--- src/rtl/id_stage_hs.sv ---
// RV32I decode stage: register file, opcode/immediate decode, load-use stall
// detection and a registered ID/EX output with valid/ready handshakes.
module id_stage_hs #(
  parameter int XLEN      = 32,
  parameter int NREGS     = 32,
  parameter bit WB_BYPASS = 1'b1
) (
  input  logic            clk,
  input  logic            rst,
  input  logic            in_valid,
  output logic            in_ready,
  input  logic [31:0]     in_instr,
  input  logic [XLEN-1:0] in_pc,
  input  logic            flush,
  input  logic            wb_we,
  input  logic [4:0]      wb_rd,
  input  logic [XLEN-1:0] wb_data,
  output logic            out_valid,
  input  logic            out_ready,
  output logic [XLEN-1:0] out_pc,
  output logic [XLEN-1:0] out_rs1_data,
  output logic [XLEN-1:0] out_rs2_data,
  output logic [XLEN-1:0] out_imm,
  output logic [4:0]      out_rs1,
  output logic [4:0]      out_rs2,
  output logic [4:0]      out_rd,
  output logic            out_reg_write,
  output logic            out_alu_src,
  output logic            out_mem_to_reg,
  output logic            out_mem_read,
  output logic            out_mem_write,
  output logic            out_branch,
  output logic            out_jump,
  output logic            out_illegal,
  output logic [3:0]      out_alu_op
);

  localparam int RA = (NREGS > 1) ? $clog2(NREGS) : 1;

  localparam logic [6:0] OP_R      = 7'b0110011;
  localparam logic [6:0] OP_IMM    = 7'b0010011;
  localparam logic [6:0] OP_LOAD   = 7'b0000011;
  localparam logic [6:0] OP_STORE  = 7'b0100011;
  localparam logic [6:0] OP_BRANCH = 7'b1100011;
  localparam logic [6:0] OP_LUI    = 7'b0110111;
  localparam logic [6:0] OP_AUIPC  = 7'b0010111;
  localparam logic [6:0] OP_JAL    = 7'b1101111;
  localparam logic [6:0] OP_JALR   = 7'b1100111;

  // Indices at or above NREGS are outside the implemented file.
  function automatic logic reg_in_range(input logic [4:0] idx);
    return (NREGS >= 32) || (int'(idx) < NREGS);
  endfunction

  logic [XLEN-1:0] regs_r [NREGS];

  logic [6:0]      opcode_s;
  logic [2:0]      f3_s;
  logic            f7b5_s;
  logic [4:0]      rs1_s, rs2_s, rd_s;
  logic [XLEN-1:0] imm_i_s, imm_s_s, imm_b_s, imm_u_s, imm_j_s;
  logic [XLEN-1:0] rs1_data_s, rs2_data_s, imm_s;
  logic            reg_write_s, alu_src_s, mem_to_reg_s, mem_read_s;
  logic            mem_write_s, branch_s, jump_s, illegal_s;
  logic [3:0]      alu_op_s;
  logic            rs1_used_s, rs2_used_s;
  logic            hz_s, capture_s;

  assign opcode_s = in_instr[6:0];
  assign rd_s     = in_instr[11:7];
  assign f3_s     = in_instr[14:12];
  assign rs1_s    = in_instr[19:15];
  assign rs2_s    = in_instr[24:20];
  assign f7b5_s   = in_instr[30];

  assign imm_i_s = XLEN'($signed(in_instr[31:20]));
  assign imm_s_s = XLEN'($signed({in_instr[31:25], in_instr[11:7]}));
  assign imm_b_s = XLEN'($signed({in_instr[31], in_instr[7], in_instr[30:25], in_instr[11:8], 1'b0}));
  assign imm_u_s = XLEN'($signed({in_instr[31:12], 12'b0}));
  assign imm_j_s = XLEN'($signed({in_instr[31], in_instr[19:12], in_instr[20], in_instr[30:21], 1'b0}));

  // Register file write port; x0 and out-of-range indices are never written.
  always_ff @(posedge clk or posedge rst) begin
    if (rst) begin
      for (int i = 0; i < NREGS; i++) regs_r[i] <= '0;
    end else if (wb_we && (wb_rd != 5'd0) && reg_in_range(wb_rd)) begin
      regs_r[wb_rd[RA-1:0]] <= wb_data;
    end
  end

  // Read ports with optional same-cycle write-back bypass.
  always_comb begin
    rs1_data_s = '0;
    rs2_data_s = '0;
    if ((rs1_s == 5'd0) || !reg_in_range(rs1_s)) rs1_data_s = '0;
    else if (WB_BYPASS && wb_we && (wb_rd == rs1_s)) rs1_data_s = wb_data;
    else rs1_data_s = regs_r[rs1_s[RA-1:0]];
    if ((rs2_s == 5'd0) || !reg_in_range(rs2_s)) rs2_data_s = '0;
    else if (WB_BYPASS && wb_we && (wb_rd == rs2_s)) rs2_data_s = wb_data;
    else rs2_data_s = regs_r[rs2_s[RA-1:0]];
  end

  // Opcode decode into control bits, immediate and source-use flags.
  always_comb begin
    reg_write_s  = 1'b0;
    alu_src_s    = 1'b0;
    mem_to_reg_s = 1'b0;
    mem_read_s   = 1'b0;
    mem_write_s  = 1'b0;
    branch_s     = 1'b0;
    jump_s       = 1'b0;
    illegal_s    = 1'b0;
    alu_op_s     = 4'b0000;
    imm_s        = '0;
    rs1_used_s   = 1'b0;
    rs2_used_s   = 1'b0;
    case (opcode_s)
      OP_R: begin
        reg_write_s = 1'b1;
        alu_op_s    = {f7b5_s, f3_s};
        rs1_used_s  = 1'b1;
        rs2_used_s  = 1'b1;
      end
      OP_IMM: begin
        reg_write_s = 1'b1;
        alu_src_s   = 1'b1;
        alu_op_s    = {(f3_s == 3'b101) ? f7b5_s : 1'b0, f3_s};
        imm_s       = imm_i_s;
        rs1_used_s  = 1'b1;
      end
      OP_LOAD: begin
        reg_write_s  = 1'b1;
        alu_src_s    = 1'b1;
        mem_to_reg_s = 1'b1;
        mem_read_s   = 1'b1;
        imm_s        = imm_i_s;
        rs1_used_s   = 1'b1;
      end
      OP_STORE: begin
        alu_src_s   = 1'b1;
        mem_write_s = 1'b1;
        imm_s       = imm_s_s;
        rs1_used_s  = 1'b1;
        rs2_used_s  = 1'b1;
      end
      OP_BRANCH: begin
        branch_s   = 1'b1;
        alu_op_s   = {1'b1, f3_s};
        imm_s      = imm_b_s;
        rs1_used_s = 1'b1;
        rs2_used_s = 1'b1;
      end
      OP_LUI: begin
        reg_write_s = 1'b1;
        alu_src_s   = 1'b1;
        alu_op_s    = 4'b1111;
        imm_s       = imm_u_s;
      end
      OP_AUIPC: begin
        reg_write_s = 1'b1;
        alu_src_s   = 1'b1;
        imm_s       = imm_u_s;
      end
      OP_JAL: begin
        reg_write_s = 1'b1;
        jump_s      = 1'b1;
        imm_s       = imm_j_s;
      end
      OP_JALR: begin
        reg_write_s = 1'b1;
        jump_s      = 1'b1;
        alu_src_s   = 1'b1;
        imm_s       = imm_i_s;
        rs1_used_s  = 1'b1;
      end
      default: begin
        illegal_s = 1'b1;
      end
    endcase
  end

  // A held load whose destination feeds the incoming instruction forces one bubble.
  assign hz_s = out_valid && out_mem_read && (out_rd != 5'd0) &&
                ((rs1_used_s && (rs1_s == out_rd)) || (rs2_used_s && (rs2_s == out_rd)));
  assign in_ready  = (!out_valid || out_ready) && !hz_s && !flush;
  assign capture_s = in_valid && in_ready;

  // ID/EX output register: flush beats capture, capture beats drain.
  always_ff @(posedge clk or posedge rst) begin
    if (rst) begin
      out_valid      <= 1'b0;
      out_pc         <= '0;
      out_rs1_data   <= '0;
      out_rs2_data   <= '0;
      out_imm        <= '0;
      out_rs1        <= 5'd0;
      out_rs2        <= 5'd0;
      out_rd         <= 5'd0;
      out_reg_write  <= 1'b0;
      out_alu_src    <= 1'b0;
      out_mem_to_reg <= 1'b0;
      out_mem_read   <= 1'b0;
      out_mem_write  <= 1'b0;
      out_branch     <= 1'b0;
      out_jump       <= 1'b0;
      out_illegal    <= 1'b0;
      out_alu_op     <= 4'b0000;
    end else if (flush) begin
      out_valid <= 1'b0;
    end else if (capture_s) begin
      out_valid      <= 1'b1;
      out_pc         <= in_pc;
      out_rs1_data   <= rs1_data_s;
      out_rs2_data   <= rs2_data_s;
      out_imm        <= imm_s;
      out_rs1        <= rs1_s;
      out_rs2        <= rs2_s;
      out_rd         <= rd_s;
      out_reg_write  <= reg_write_s;
      out_alu_src    <= alu_src_s;
      out_mem_to_reg <= mem_to_reg_s;
      out_mem_read   <= mem_read_s;
      out_mem_write  <= mem_write_s;
      out_branch     <= branch_s;
      out_jump       <= jump_s;
      out_illegal    <= illegal_s;
      out_alu_op     <= alu_op_s;
    end else if (out_ready) begin
      out_valid <= 1'b0;
    end else begin
      out_valid <= out_valid;
    end
  end

endmodule

--- config.mk ---
export PLATFORM = ihp-sg13g2
export DESIGN_NAME = id_stage_hs
export DESIGN_NICKNAME = d
export VERILOG_FILES = /design/src/rtl/id_stage_hs.sv
export SDC_FILE = /design/constraint.sdc
export NUM_CORES = 2
export LEC_CHECK = 0
export BUFFER_PORTS_ARGS = -buffer_cell sg13g2_buf_2
export CORE_AREA = 18 18 637 640
export CTS_BUF_LIST = sg13g2_buf_2
export DETAILED_ROUTE_END_ITERATION = 12
export DIE_AREA = 0 0 655 658
export GPL_TIMING_DRIVEN = 0
export SLEW_MARGIN = 0
export SYNTH_ARGS = -nofsm -noshare
export SYNTH_HDL_FRONTEND = slang
export SYNTH_SLANG_ARGS = --single-unit
--- constraint.sdc ---
create_clock -name clk -period 22.9 [get_ports clk]
set_input_delay 4.58 -clock clk [delete_from_list [all_inputs] [get_ports clk]]
set_output_delay 4.58 -clock clk [all_outputs]
set_load 0.005 [all_outputs]
--- ihp-sg13g2_excerpts/config.mk ---
# Some lines of ihp-sg13g2/config.mk
# A value set with ?= is a default, which the design's own settings replace.
export DONT_USE_CELLS += \
sg13g2_lgcp_1 \
sg13g2_sighold \
sg13g2_slgcp_1 \
sg13g2_dfrbp_2
export IO_PLACER_V ?= Metal2
export IO_PLACER_H ?= Metal3
export CORE_MARGIN ?= 17.5
export PLACE_DENSITY ?= 0.65
export MIN_ROUTING_LAYER    ?= Metal2
export MAX_ROUTING_LAYER    ?= Metal5
--- ihp-sg13g2_excerpts/tech.lef ---
# Some lines of ihp-sg13g2/lef/sg13g2_tech.lef
LAYER Metal1
  TYPE ROUTING ;
  DIRECTION HORIZONTAL ;
  PITCH 0.42 ;
  WIDTH 0.16 ;
END Metal1
LAYER Metal2
  TYPE ROUTING ;
  DIRECTION VERTICAL ;
  PITCH 0.48 ;
  WIDTH 0.20 ;
END Metal2
LAYER Metal3
  TYPE ROUTING ;
  DIRECTION HORIZONTAL ;
  PITCH 0.42 ;
  WIDTH 0.20 ;
END Metal3
LAYER Metal4
  TYPE ROUTING ;
  DIRECTION VERTICAL ;
  PITCH 0.48 ;
  WIDTH 0.20 ;
END Metal4
LAYER Metal5
  TYPE ROUTING ;
  DIRECTION HORIZONTAL ;
  PITCH 0.42 ;
  WIDTH 0.20 ;
END Metal5
# Some lines of ihp-sg13g2/lef/sg13g2_stdcell.lef
SITE CoreSite
  CLASS CORE ;
  SIZE 0.48 BY 3.78 ;
END CoreSite
--- ihp-sg13g2_excerpts/setRC.tcl ---
# Some lines of ihp-sg13g2/setRC.tcl
# kohm/um and pF/um, for estimates until the routed wires are extracted.
set_layer_rc -layer Metal2 -resistance 2.53519E-03 -capacitance 1.69121E-04
set_layer_rc -layer Metal3 -resistance 1.54329E-03 -capacitance 1.82832E-04
set_layer_rc -layer Metal4 -resistance 6.31424E-04 -capacitance 1.66454E-04
set_layer_rc -layer Metal5 -resistance 6.84051E-04 -capacitance 8.57431E-05
set_wire_rc -signal -resistance 2.07259E-03 -capacitance 1.73072E-04
set_wire_rc -clock -resistance 2.48603E-03 -capacitance 1.44812E-04
--- ihp-sg13g2_excerpts/cells.lib ---
/* An excerpt, not the whole library; the values are those that the flow read. It holds, for a
   selection of cell families, the type with the most instances after synthesis. It also covers part
   of the worst setup path after synthesis. Delay tables are given for some arcs of that path, cut
   to the rows and columns near its slews and loads. Where several tables fit an arc's edges, the
   slowest sets its delay; tables that set no delay on this path are left out. Other cells,
   attributes and tables are omitted. */
/* ihp-sg13g2/lib/sg13g2_stdcell_typ_1p20V_25C.lib */
library (sg13g2_stdcell_typ_1p20V_25C) {
  delay_model : table_lookup;
  capacitive_load_unit (1,pf);
  leakage_power_unit : "1pW";
  time_unit : "1ns";
  voltage_unit : "1V";
  nom_temperature : 25;
  nom_voltage : 1.2;
  operating_conditions (sg13g2_stdcell_typ_1p20V_25C) {
    process : 1;
    temperature : 25;
    voltage : 1.2;
  }
  lu_table_template (TIMING_DELAY_7x7ds1) {
    variable_1 : input_net_transition;
    variable_2 : total_output_net_capacitance;
  }
  cell (sg13g2_a21oi_2) {
    area : 14.5152;
    pin (Y) {
      direction : "output";
      function : "!((A1*A2)+B1)";
      timing () {
        related_pin : "B1";
        timing_sense : negative_unate;
        timing_type : combinational;
        when : "(A1 * !A2)";
        cell_rise (TIMING_DELAY_7x7ds1) {
          index_1 ("0.0966, 0.174");
          index_2 ("0.001, 0.0468");
          values ( \
            "0.0660543, 0.212434", \
            "0.0811689, 0.246335" \
          );
        }
      }
    }
    pin (A1) {
      direction : "input";
      capacitance : 0.00581304;
      rise_capacitance : 0.00575811;
      fall_capacitance : 0.00586796;
    }
    pin (A2) {
      direction : "input";
      capacitance : 0.00608028;
      rise_capacitance : 0.00617136;
      fall_capacitance : 0.0059892;
    }
    pin (B1) {
      direction : "input";
      capacitance : 0.00564011;
      rise_capacitance : 0.00578165;
      fall_capacitance : 0.00549856;
    }
  }
  cell (sg13g2_buf_2) {
    area : 9.072;
    cell_leakage_power : 181.545;
    pin (X) {
      direction : "output";
      function : "A";
      timing () {
        related_pin : "A";
        timing_sense : positive_unate;
        timing_type : combinational;
        cell_rise (TIMING_DELAY_7x7ds1) {
          index_1 ("0.0186, 0.0966");
          index_2 ("0.001, 0.0468, 0.078");
          values ( \
            "0.0560683, 0.126202, 0.169967", \
            "0.0935084, 0.164723, 0.20844" \
          );
        }
      }
    }
    pin (A) {
      direction : "input";
      capacitance : 0.00261926;
      rise_capacitance : 0.002663;
      fall_capacitance : 0.00257552;
    }
  }
  cell (sg13g2_buf_4) {
    area : 14.5152;
    pin (X) {
      direction : "output";
      function : "A";
      timing () {
        related_pin : "A";
        timing_sense : positive_unate;
        timing_type : combinational;
        cell_fall (TIMING_DELAY_7x7ds1) {
          index_1 ("0.0186, 0.0966");
          index_2 ("0.001, 0.0936");
          values ( \
            "0.0624446, 0.126646", \
            "0.0998451, 0.165055" \
          );
        }
      }
    }
    pin (A) {
      direction : "input";
      capacitance : 0.00370215;
      rise_capacitance : 0.0038592;
      fall_capacitance : 0.00354511;
    }
  }
  cell (sg13g2_buf_8) {
    area : 23.5872;
    pin (X) {
      direction : "output";
      function : "A";
      timing () {
        related_pin : "A";
        timing_sense : positive_unate;
        timing_type : combinational;
        cell_fall (TIMING_DELAY_7x7ds1) {
          index_1 ("0.0186, 0.0966, 0.174");
          index_2 ("0.001, 0.1872");
          values ( \
            "0.0630408, 0.128584", \
            "0.100198, 0.166951", \
            "0.124937, 0.193854" \
          );
        }
      }
    }
    pin (A) {
      direction : "input";
      capacitance : 0.00856578;
      rise_capacitance : 0.00870885;
      fall_capacitance : 0.00842272;
    }
  }
  cell (sg13g2_dfrbpq_1) {
    area : 48.9888;
    cell_leakage_power : 510.516;
    pin (Q) {
      direction : "output";
      function : "IQ";
    }
    pin (CLK) {
      direction : "input";
      capacitance : 0.00276968;
      rise_capacitance : 0.00296935;
      fall_capacitance : 0.00253673;
    }
    pin (D) {
      direction : "input";
      capacitance : 0.00141962;
      rise_capacitance : 0.00140953;
      fall_capacitance : 0.00142972;
    }
    pin (RESET_B) {
      direction : "input";
      capacitance : 0.00508666;
      rise_capacitance : 0.00509659;
      fall_capacitance : 0.00507838;
    }
    ff (IQ,IQN) {
      clear : "RESET_B'";
      clocked_on : "CLK";
      next_state : "D";
    }
  }
  cell (sg13g2_mux2_1) {
    area : 18.144;
    cell_leakage_power : 246.339;
    pin (X) {
      direction : "output";
      function : "(!S*A0)+(S*A1)";
    }
    pin (A0) {
      direction : "input";
      capacitance : 0.00278055;
      rise_capacitance : 0.00282301;
      fall_capacitance : 0.00273808;
    }
    pin (A1) {
      direction : "input";
      capacitance : 0.00288461;
      rise_capacitance : 0.0029269;
      fall_capacitance : 0.00284232;
    }
    pin (S) {
      direction : "input";
      capacitance : 0.00505031;
      rise_capacitance : 0.00509659;
      fall_capacitance : 0.00500403;
    }
  }
  cell (sg13g2_nand2b_1) {
    area : 9.072;
    cell_leakage_power : 128.618;
    pin (Y) {
      direction : "output";
      function : "!(!A_N*B)";
    }
    pin (A_N) {
      direction : "input";
      capacitance : 0.00224218;
      rise_capacitance : 0.0022721;
      fall_capacitance : 0.00221226;
    }
    pin (B) {
      direction : "input";
      capacitance : 0.00302537;
      rise_capacitance : 0.00314371;
      fall_capacitance : 0.00290704;
    }
  }
  cell (sg13g2_nand4_1) {
    area : 10.8864;
    pin (Y) {
      direction : "output";
      function : "!(A*B*C*D)";
      timing () {
        related_pin : "D";
        timing_sense : negative_unate;
        timing_type : combinational;
        cell_fall (TIMING_DELAY_7x7ds1) {
          index_1 ("0.0186, 0.0966");
          index_2 ("0.001, 0.0234");
          values ( \
            "0.0829563, 0.26089", \
            "0.108794, 0.289985" \
          );
        }
      }
    }
    pin (A) {
      direction : "input";
      capacitance : 0.00287103;
      rise_capacitance : 0.00290247;
      fall_capacitance : 0.00283958;
    }
    pin (B) {
      direction : "input";
      capacitance : 0.00301034;
      rise_capacitance : 0.00310698;
      fall_capacitance : 0.00291369;
    }
    pin (C) {
      direction : "input";
      capacitance : 0.00302907;
      rise_capacitance : 0.00313842;
      fall_capacitance : 0.00291972;
    }
    pin (D) {
      direction : "input";
      capacitance : 0.00299934;
      rise_capacitance : 0.00312127;
      fall_capacitance : 0.00287742;
    }
  }
  cell (sg13g2_nor2b_1) {
    area : 9.072;
    pin (Y) {
      direction : "output";
      function : "!(A+!B_N)";
      timing () {
        related_pin : "A";
        timing_sense : negative_unate;
        timing_type : combinational;
        cell_fall (TIMING_DELAY_7x7ds1) {
          index_1 ("0.0186, 0.0966");
          index_2 ("0.001, 0.0234");
          values ( \
            "0.0218649, 0.0737125", \
            "0.0430792, 0.119788" \
          );
        }
      }
    }
    pin (A) {
      direction : "input";
      capacitance : 0.00292348;
      rise_capacitance : 0.00299738;
      fall_capacitance : 0.00284958;
    }
    pin (B_N) {
      direction : "input";
      capacitance : 0.00226593;
      rise_capacitance : 0.00229613;
      fall_capacitance : 0.00223574;
    }
  }
}
; Word level (Yosys, flattened, before mapping)
; Cells that the tools add are included.
[word_totals]
ff_bits = 1179
inputBits = 107
[op_classes]
magnitude_cmp = 4
n_eq_ne = 14
mux = 28
bitwise_logic = 4
n_reduce_logical = 31
[ops]
columns = cell, count
row1 = $bwmux 1024, 1
row2 = $bmux 32 s5, 2
row3 = $mux 32, 9
row4 = $demux 32 s5, 1
row5 = $pmux 32 s5, 1
row6 = $eq 7x6->1 const B, 3
row7 = $eq 7x7->1 const B, 3
row8 = $eq 5x5->1, 4
row9 = $ge 6x6->1 const B, 3
row10 = $not 5->6, 3
row11 = $pmux 4 s4, 1
row12 = $eq 7x5->1 const B, 2
row13 = $mux 1, 13
row14 = $logic_and 1x1->1, 12
row15 = $reduce_or 6->1, 2
row16 = $logic_not 5->1, 2
row17 = $reduce_bool 5->1, 2
row18 = $reduce_or 9->1, 1
row19 = $eq 7x2->1 const B, 1
row20 = $reduce_or 7->1, 1
row21 = $lt 6x1->1 const B, 1
row22 = $reduce_or 3->1, 2
row23 = $reduce_or 2->1, 2
row24 = $eq 3x3->1 const B, 1
row25 = other kinds (5), 8

; Depth between registers and ports, before layout
[logic_depth]
word_depth = 12
ltp_mapped = 12
depth_no_buf = 6

; Least setup slack after synthesis
; OpenSTA, ideal clock, no wires.
[synth_timing]
kind = input-to-output
startpoint = in in_instr[4]
endpoint = out in_ready
arrival_time_ps = 5399
required_time_ps = 18320
slack_ps = 12921
stages = 9
path_buffers = 4
path_cell_list = buf_8 nand3b_1 buf_4 a22oi_1 nand4_1 a21oi_2 buf_8 buf_2 nor2b_1
[synth_via]
elab_chain_len = 9
elab_cells_between_ends = 17
classes_between = 6 x eq/ne / 2 x mux / 9 x reduce/logical
[synth_lines]
columns = element, line_no
row1 = "start, declared", 12  ; input logic [31:0] in_instr,
row2 = "$eq 7x7->1, or another cell as far along", 117  ; case (opcode_s)
row3 = $reduce_or 6->1 (no source line) / $reduce_or 3->1 (equally long branches), -
row4 = $mux 1, 117
row5 = $logic_and 1x1->1, 184  ; ((rs1_used_s && (rs1_s == out_rd)) || (rs2_used_s && (rs2_s == out_rd)));
row6 = $logic_or 1x1->1 *, 184
row7 = $logic_and 1x1->1 *, 183  ; assign hz_s = out_valid && out_mem_read && (out_rd != 5'd0) &&
row8 = $logic_not 1->1 *, 185  ; assign in_ready = (!out_valid || out_ready) && !hz_s && !flush;
row9 = $logic_and 1x1->1 * (2 in a row), 185
row10 = "end, declared", 11  ; output logic in_ready,
; Mark *: on every way between the ends. The rest lies on a longest branch, timed or not.

; Final worst setup path
[layout_timing]
startpoint = in in_instr[5]
endpoint = out in_ready
; The elaborated chain is that of the path after synthesis.

; Use of the excerpt's cells after synthesis
[synth_cell_usage]
columns = cell_type, count, area_um2
row1 = mux2_1, 1291, 23423.9
row2 = dfrbpq_1, 1147, 56190.2
row3 = nand2b_1, 433, 3928.2
row4 = buf_2, 288, 2612.7
row5 = nand4_1, 95, 1034.2
row6 = buf_4, 85, 1233.8
row7 = buf_8, 45, 1061.4
row8 = nor2b_1, 23, 208.7
row9 = a21oi_2, 1, 14.5
row10 = other types (28), 2069, 24685.4
row11 = all cells, 5477, 114393.0

; Worst setup path after synthesis, arc by arc
; OpenSTA, ideal clock, no wires.
[synth_path_start]
kind = input-to-output
port_arrival_ns = 4.5800
[synth_arcs]
columns = cell_type, arc, edge_in_out, in_slew_ns, load_pF, arc_delay_ns
row1 = buf_8, A to X, fall to fall, 0.0000, 0.0162, 0.0595
row2 = nand3b_1, A_N to Y, fall to fall, 0.0211, 0.0036, 0.0928
row3 = buf_4, A to X, fall to fall, 0.0578, 0.0104, 0.0878
row4 = a22oi_1, B1 to Y, fall to rise, 0.0246, 0.0057, 0.0870
row5 = nand4_1, D to Y, rise to fall, 0.0880, 0.0055, 0.1423
row6 = a21oi_2, B1 to Y, fall to rise, 0.1034, 0.0087, 0.0923
row7 = buf_8, A to X, rise to rise, 0.0746, 0.0282, 0.0938
row8 = buf_2, A to X, rise to rise, 0.0300, 0.0342, 0.1124
row9 = nor2b_1, A to Y, rise to fall, 0.0797, 0.0050, 0.0512
[synth_path_end]
arrival_time_ns = 5.3992
required_time_ns = 18.3200
slack_ns = 12.9208

==> results.yml <==
die:
  die_y_um: 658
  core_area_um2: 384000
  rows: 164
  initial_core_util_pct: 29.8
  die_w_um: 655
  die_area_um2: 431000
  tap_cells: 0
  io_pins: 264
global_routing:
  grt.overflow.total: 0
  grt_pass1_wl_mm: 629
  grt_max_degree: 17
  grt_pass1_vias: 55200
  grt_use_total_pct: 14.1
  antenna_found_initial: 16
  top_usage_layer: "Metal2"
  gr-usage-metal2_pct: 27.9
  metal3_usage_pct: 23.8
  grt_use_metal4_pct: 4.45
timing:
  finalSetupTns_ps: 0
  tightest_slew_ps: 1120
  setup_viol: 0
  post-route-period-util_pct: 48.4
  fin_hold_ws_ps: 298
  period_needed_ps: 11090
  rsz0062_at_grt: "no"
  drv_fanout: 3
  fmax_mhz: 90.2
  drv_slew: 0
  hold_viol: 0
  finalClockSkew_ps: 84.8
  slew-limit-headroom_pct: 55.2
  setup_ws_ps: 11810
logic_synthesis:
  synth_area_um2: 114000
  netlist_instances: 5477
  synth_warnings: 1
  synth.avg_cell_area_um2: 20.9
  synth_cell_types: 37
  syn_nets: 5584
  synth_seq_cells: 1147
  ys_seq_area_share_pct: 49.1
clock_tree:
  hold_buffers: 0
  root_buffer: "buf_2"
  worstSkewPairLatency_ps: 940
  clk_pin_slew_ps: 50
  cts_resized: 0
  cts_setup_buffers: 0
  clock_sinks: 1147
  htree_levels: 6
  cts_buffers: 355
  cts_tree: "built"
  clk_path_buf_depth: 4
layout:
  drive_above_1_share_pct: 15.4
  fillCellCount: 24300
  stdcell_count: 6935
  fin_nets: 6861
  syn_to_final_growth_pct: 10.0
setup_path:
  worstSetupStartpointType: "input port"
  crit_slowest_cell: "buf_1"
  cp.required_ps: 18320
  cp_num_buf_inv: 8
  path_common_cell: "buf_1"
  r2r_start: "out_rd[3]$_DFFE_PP0P_"
  crit_family: "buffers and inverters"
  critical_path_arrival_ps: 6510
  crit_path_max_fanout: 8
  criticalPathCategory: "input port to output pin"
  max_stage_delay_ps: 350
  crit_path_start: "in_instr[5]"
  rrSetupSlack_ps: 20460
  path_cells: "buf_8 > buf_1 > nand3b_1 > buf_4 > a22oi_1 > nand4_1 > a21oi_2 > buf_8 > buf_1 > buf_2 > buf_1 > nor2b_1 > buf_2"
  endpoint_kind: "output pin"
place:
  dp.cells: 6397
  post-place-ws_ps: 11850
  dpl.hpwl_mm: 394
  port_buffers: 212
  finalWeightedCongestion: 0.619
power:
  p_leak_nw: 16800
  ir_drop_uv: 886
  p_total_mw: 5.24
  power.density_nw_per_um2: 41.6
route:
  wl_mm: 494
  drc_errors: 0
  dr.pass1.iters: 6
  avgRoutedWirePerCell_um: 71.2
  postRouteAntennaNets: 0
  num_vias: 61300
  vias_per_cell: 8.83
  detail_route.iter0.violations: 10200
run_status:
  outcome: "finished with violations"
  violations: "max-fanout violations"
hold_path:
  hp-class: "register to register"
  hp-start: "out_rs1_data[23]$_DFFE_PP0P_"
run:
  drv_cap: 0
final cells by class:
cell class              count  area [um2]  share of cell area [%]
flip-flops and latches   1147       56200                    44.6
multi-input cells        3636       51200                    40.7
repair buffers            920        7060                    5.61
plain buffers             651        6750                    5.36
clock buffers             401        3640                    2.89
clock inverters           129         749                   0.595
inverters                  43         240                   0.190
diodes                      8        43.5                  0.0346
cells in the final DEF (no fill, tap or decap), types with 131 or more instances in the layout:
cell	instances
buf_1	937
mux2_1	1291
nand2b_1	433
a22oi_1	131
buf_2	901
dfrbpq_1	1147
nand2_1	374
inv_1	145
o21ai_1	232
nand3_1	338
a221oi_1	157
mux4_1	191
stage by stage:
step                utilization, %  area (um2)
finish                        32.8      126000
global route                  32.8      126000
CTS                           32.8      126000
detailed placement            31.7      121000
global placement              30.3      116000
floorplan                        -      114000
registers in the layout (all words and copies together) (netlist names):
register	count
out_alu_op	4
out_rs2_data	32
out_jump	1
out_alu_src	1
out_rs1	5
out_rs2	5
out_mem_read	1
out_rs1_data	32
out_reg_write	1
regs_r	992
out_pc	32
out_mem_write	1
out_valid	1
out_illegal	1
out_branch	1
out_imm	32
out_rd	5
cells in the mapped netlist (all sizes together):
master	instances	share of area (%)
a21o	30	0.33
a21oi	32	0.26
a221oi	157	2.0
a22oi	131	1.2
and2	26	0.21
and3	3	0.033
and4	6	0.076
buf	651	5.9
dfrbpq	1147	49
inv	43	0.21
mux2	1291	20
mux4	191	6.4
nand2	374	2.4
nand2b	433	3.4
nand3	338	2.7
nand3b	6	0.067
nand4	95	0.90
nor2	86	0.56
nor2b	24	0.19
nor3	89	0.71
nor4	15	0.15
o21ai	232	1.8
or2	8	0.063
or3	34	0.38
or4	15	0.19
xnor2	7	0.089
xor2	13	0.16
metal layers:
metal | share of wire (%) | wire, um | vias up
Metal5 | 3.2 | 16000 | -
Metal2 | 35 | 172000 | 29800
Metal3 | 45 | 222000 | 6719
Metal1 | - | - | 23600
Metal4 | 17 | 83900 | 1082
worst reg2reg max path, stage delays in order (launching register included):
cell      delay, ps
dfrbpq_1        190
buf_1           130
nor4_1          190
a22oi_1         150
nand4_1          90
a21oi_2          50
buf_8            90
buf_1           200
nor2_2          120
buf_8           110
buf_16           70
buf_1           280
buf_16          160
buf_1           270
mux2_1          240
kinds of logic after synthesis:
| logic type | synth area share, % |
|---|---|
| flops | 49.1 |
| compound gates | 5.67 |
| xor+xnor | 0.254 |
| mux | 26.8 |
| buf+inv | 6.11 |
| simple gates | 12.0 |
report_power, final:
part | switching (mW) | internal (mW) | total, mW
Combinational | 0.470 | 0.427 | 0.898
Clock | 0.586 | 0.363 | 0.964
Sequential | 0.205 | 3.17 | 3.38
Total | 1.26 | 3.96 | 5.24
worst paths after layout:
path                                           endpoint  cells after the start
max                                            in_ready                     13
min                        out_rs1_data[23]$_DFFE_PP0P_                      2
max reg2reg                      out_imm[2]$_DFFE_PP0P_                     14
min reg2reg                out_rs1_data[23]$_DFFE_PP0P_                      2
max in group asynchronous       regs_r[816]$_DFFE_PP0P_                      8
min in group asynchronous       regs_r[285]$_DFFE_PP0P_                      5
Power figures use the tool's default switching activity.
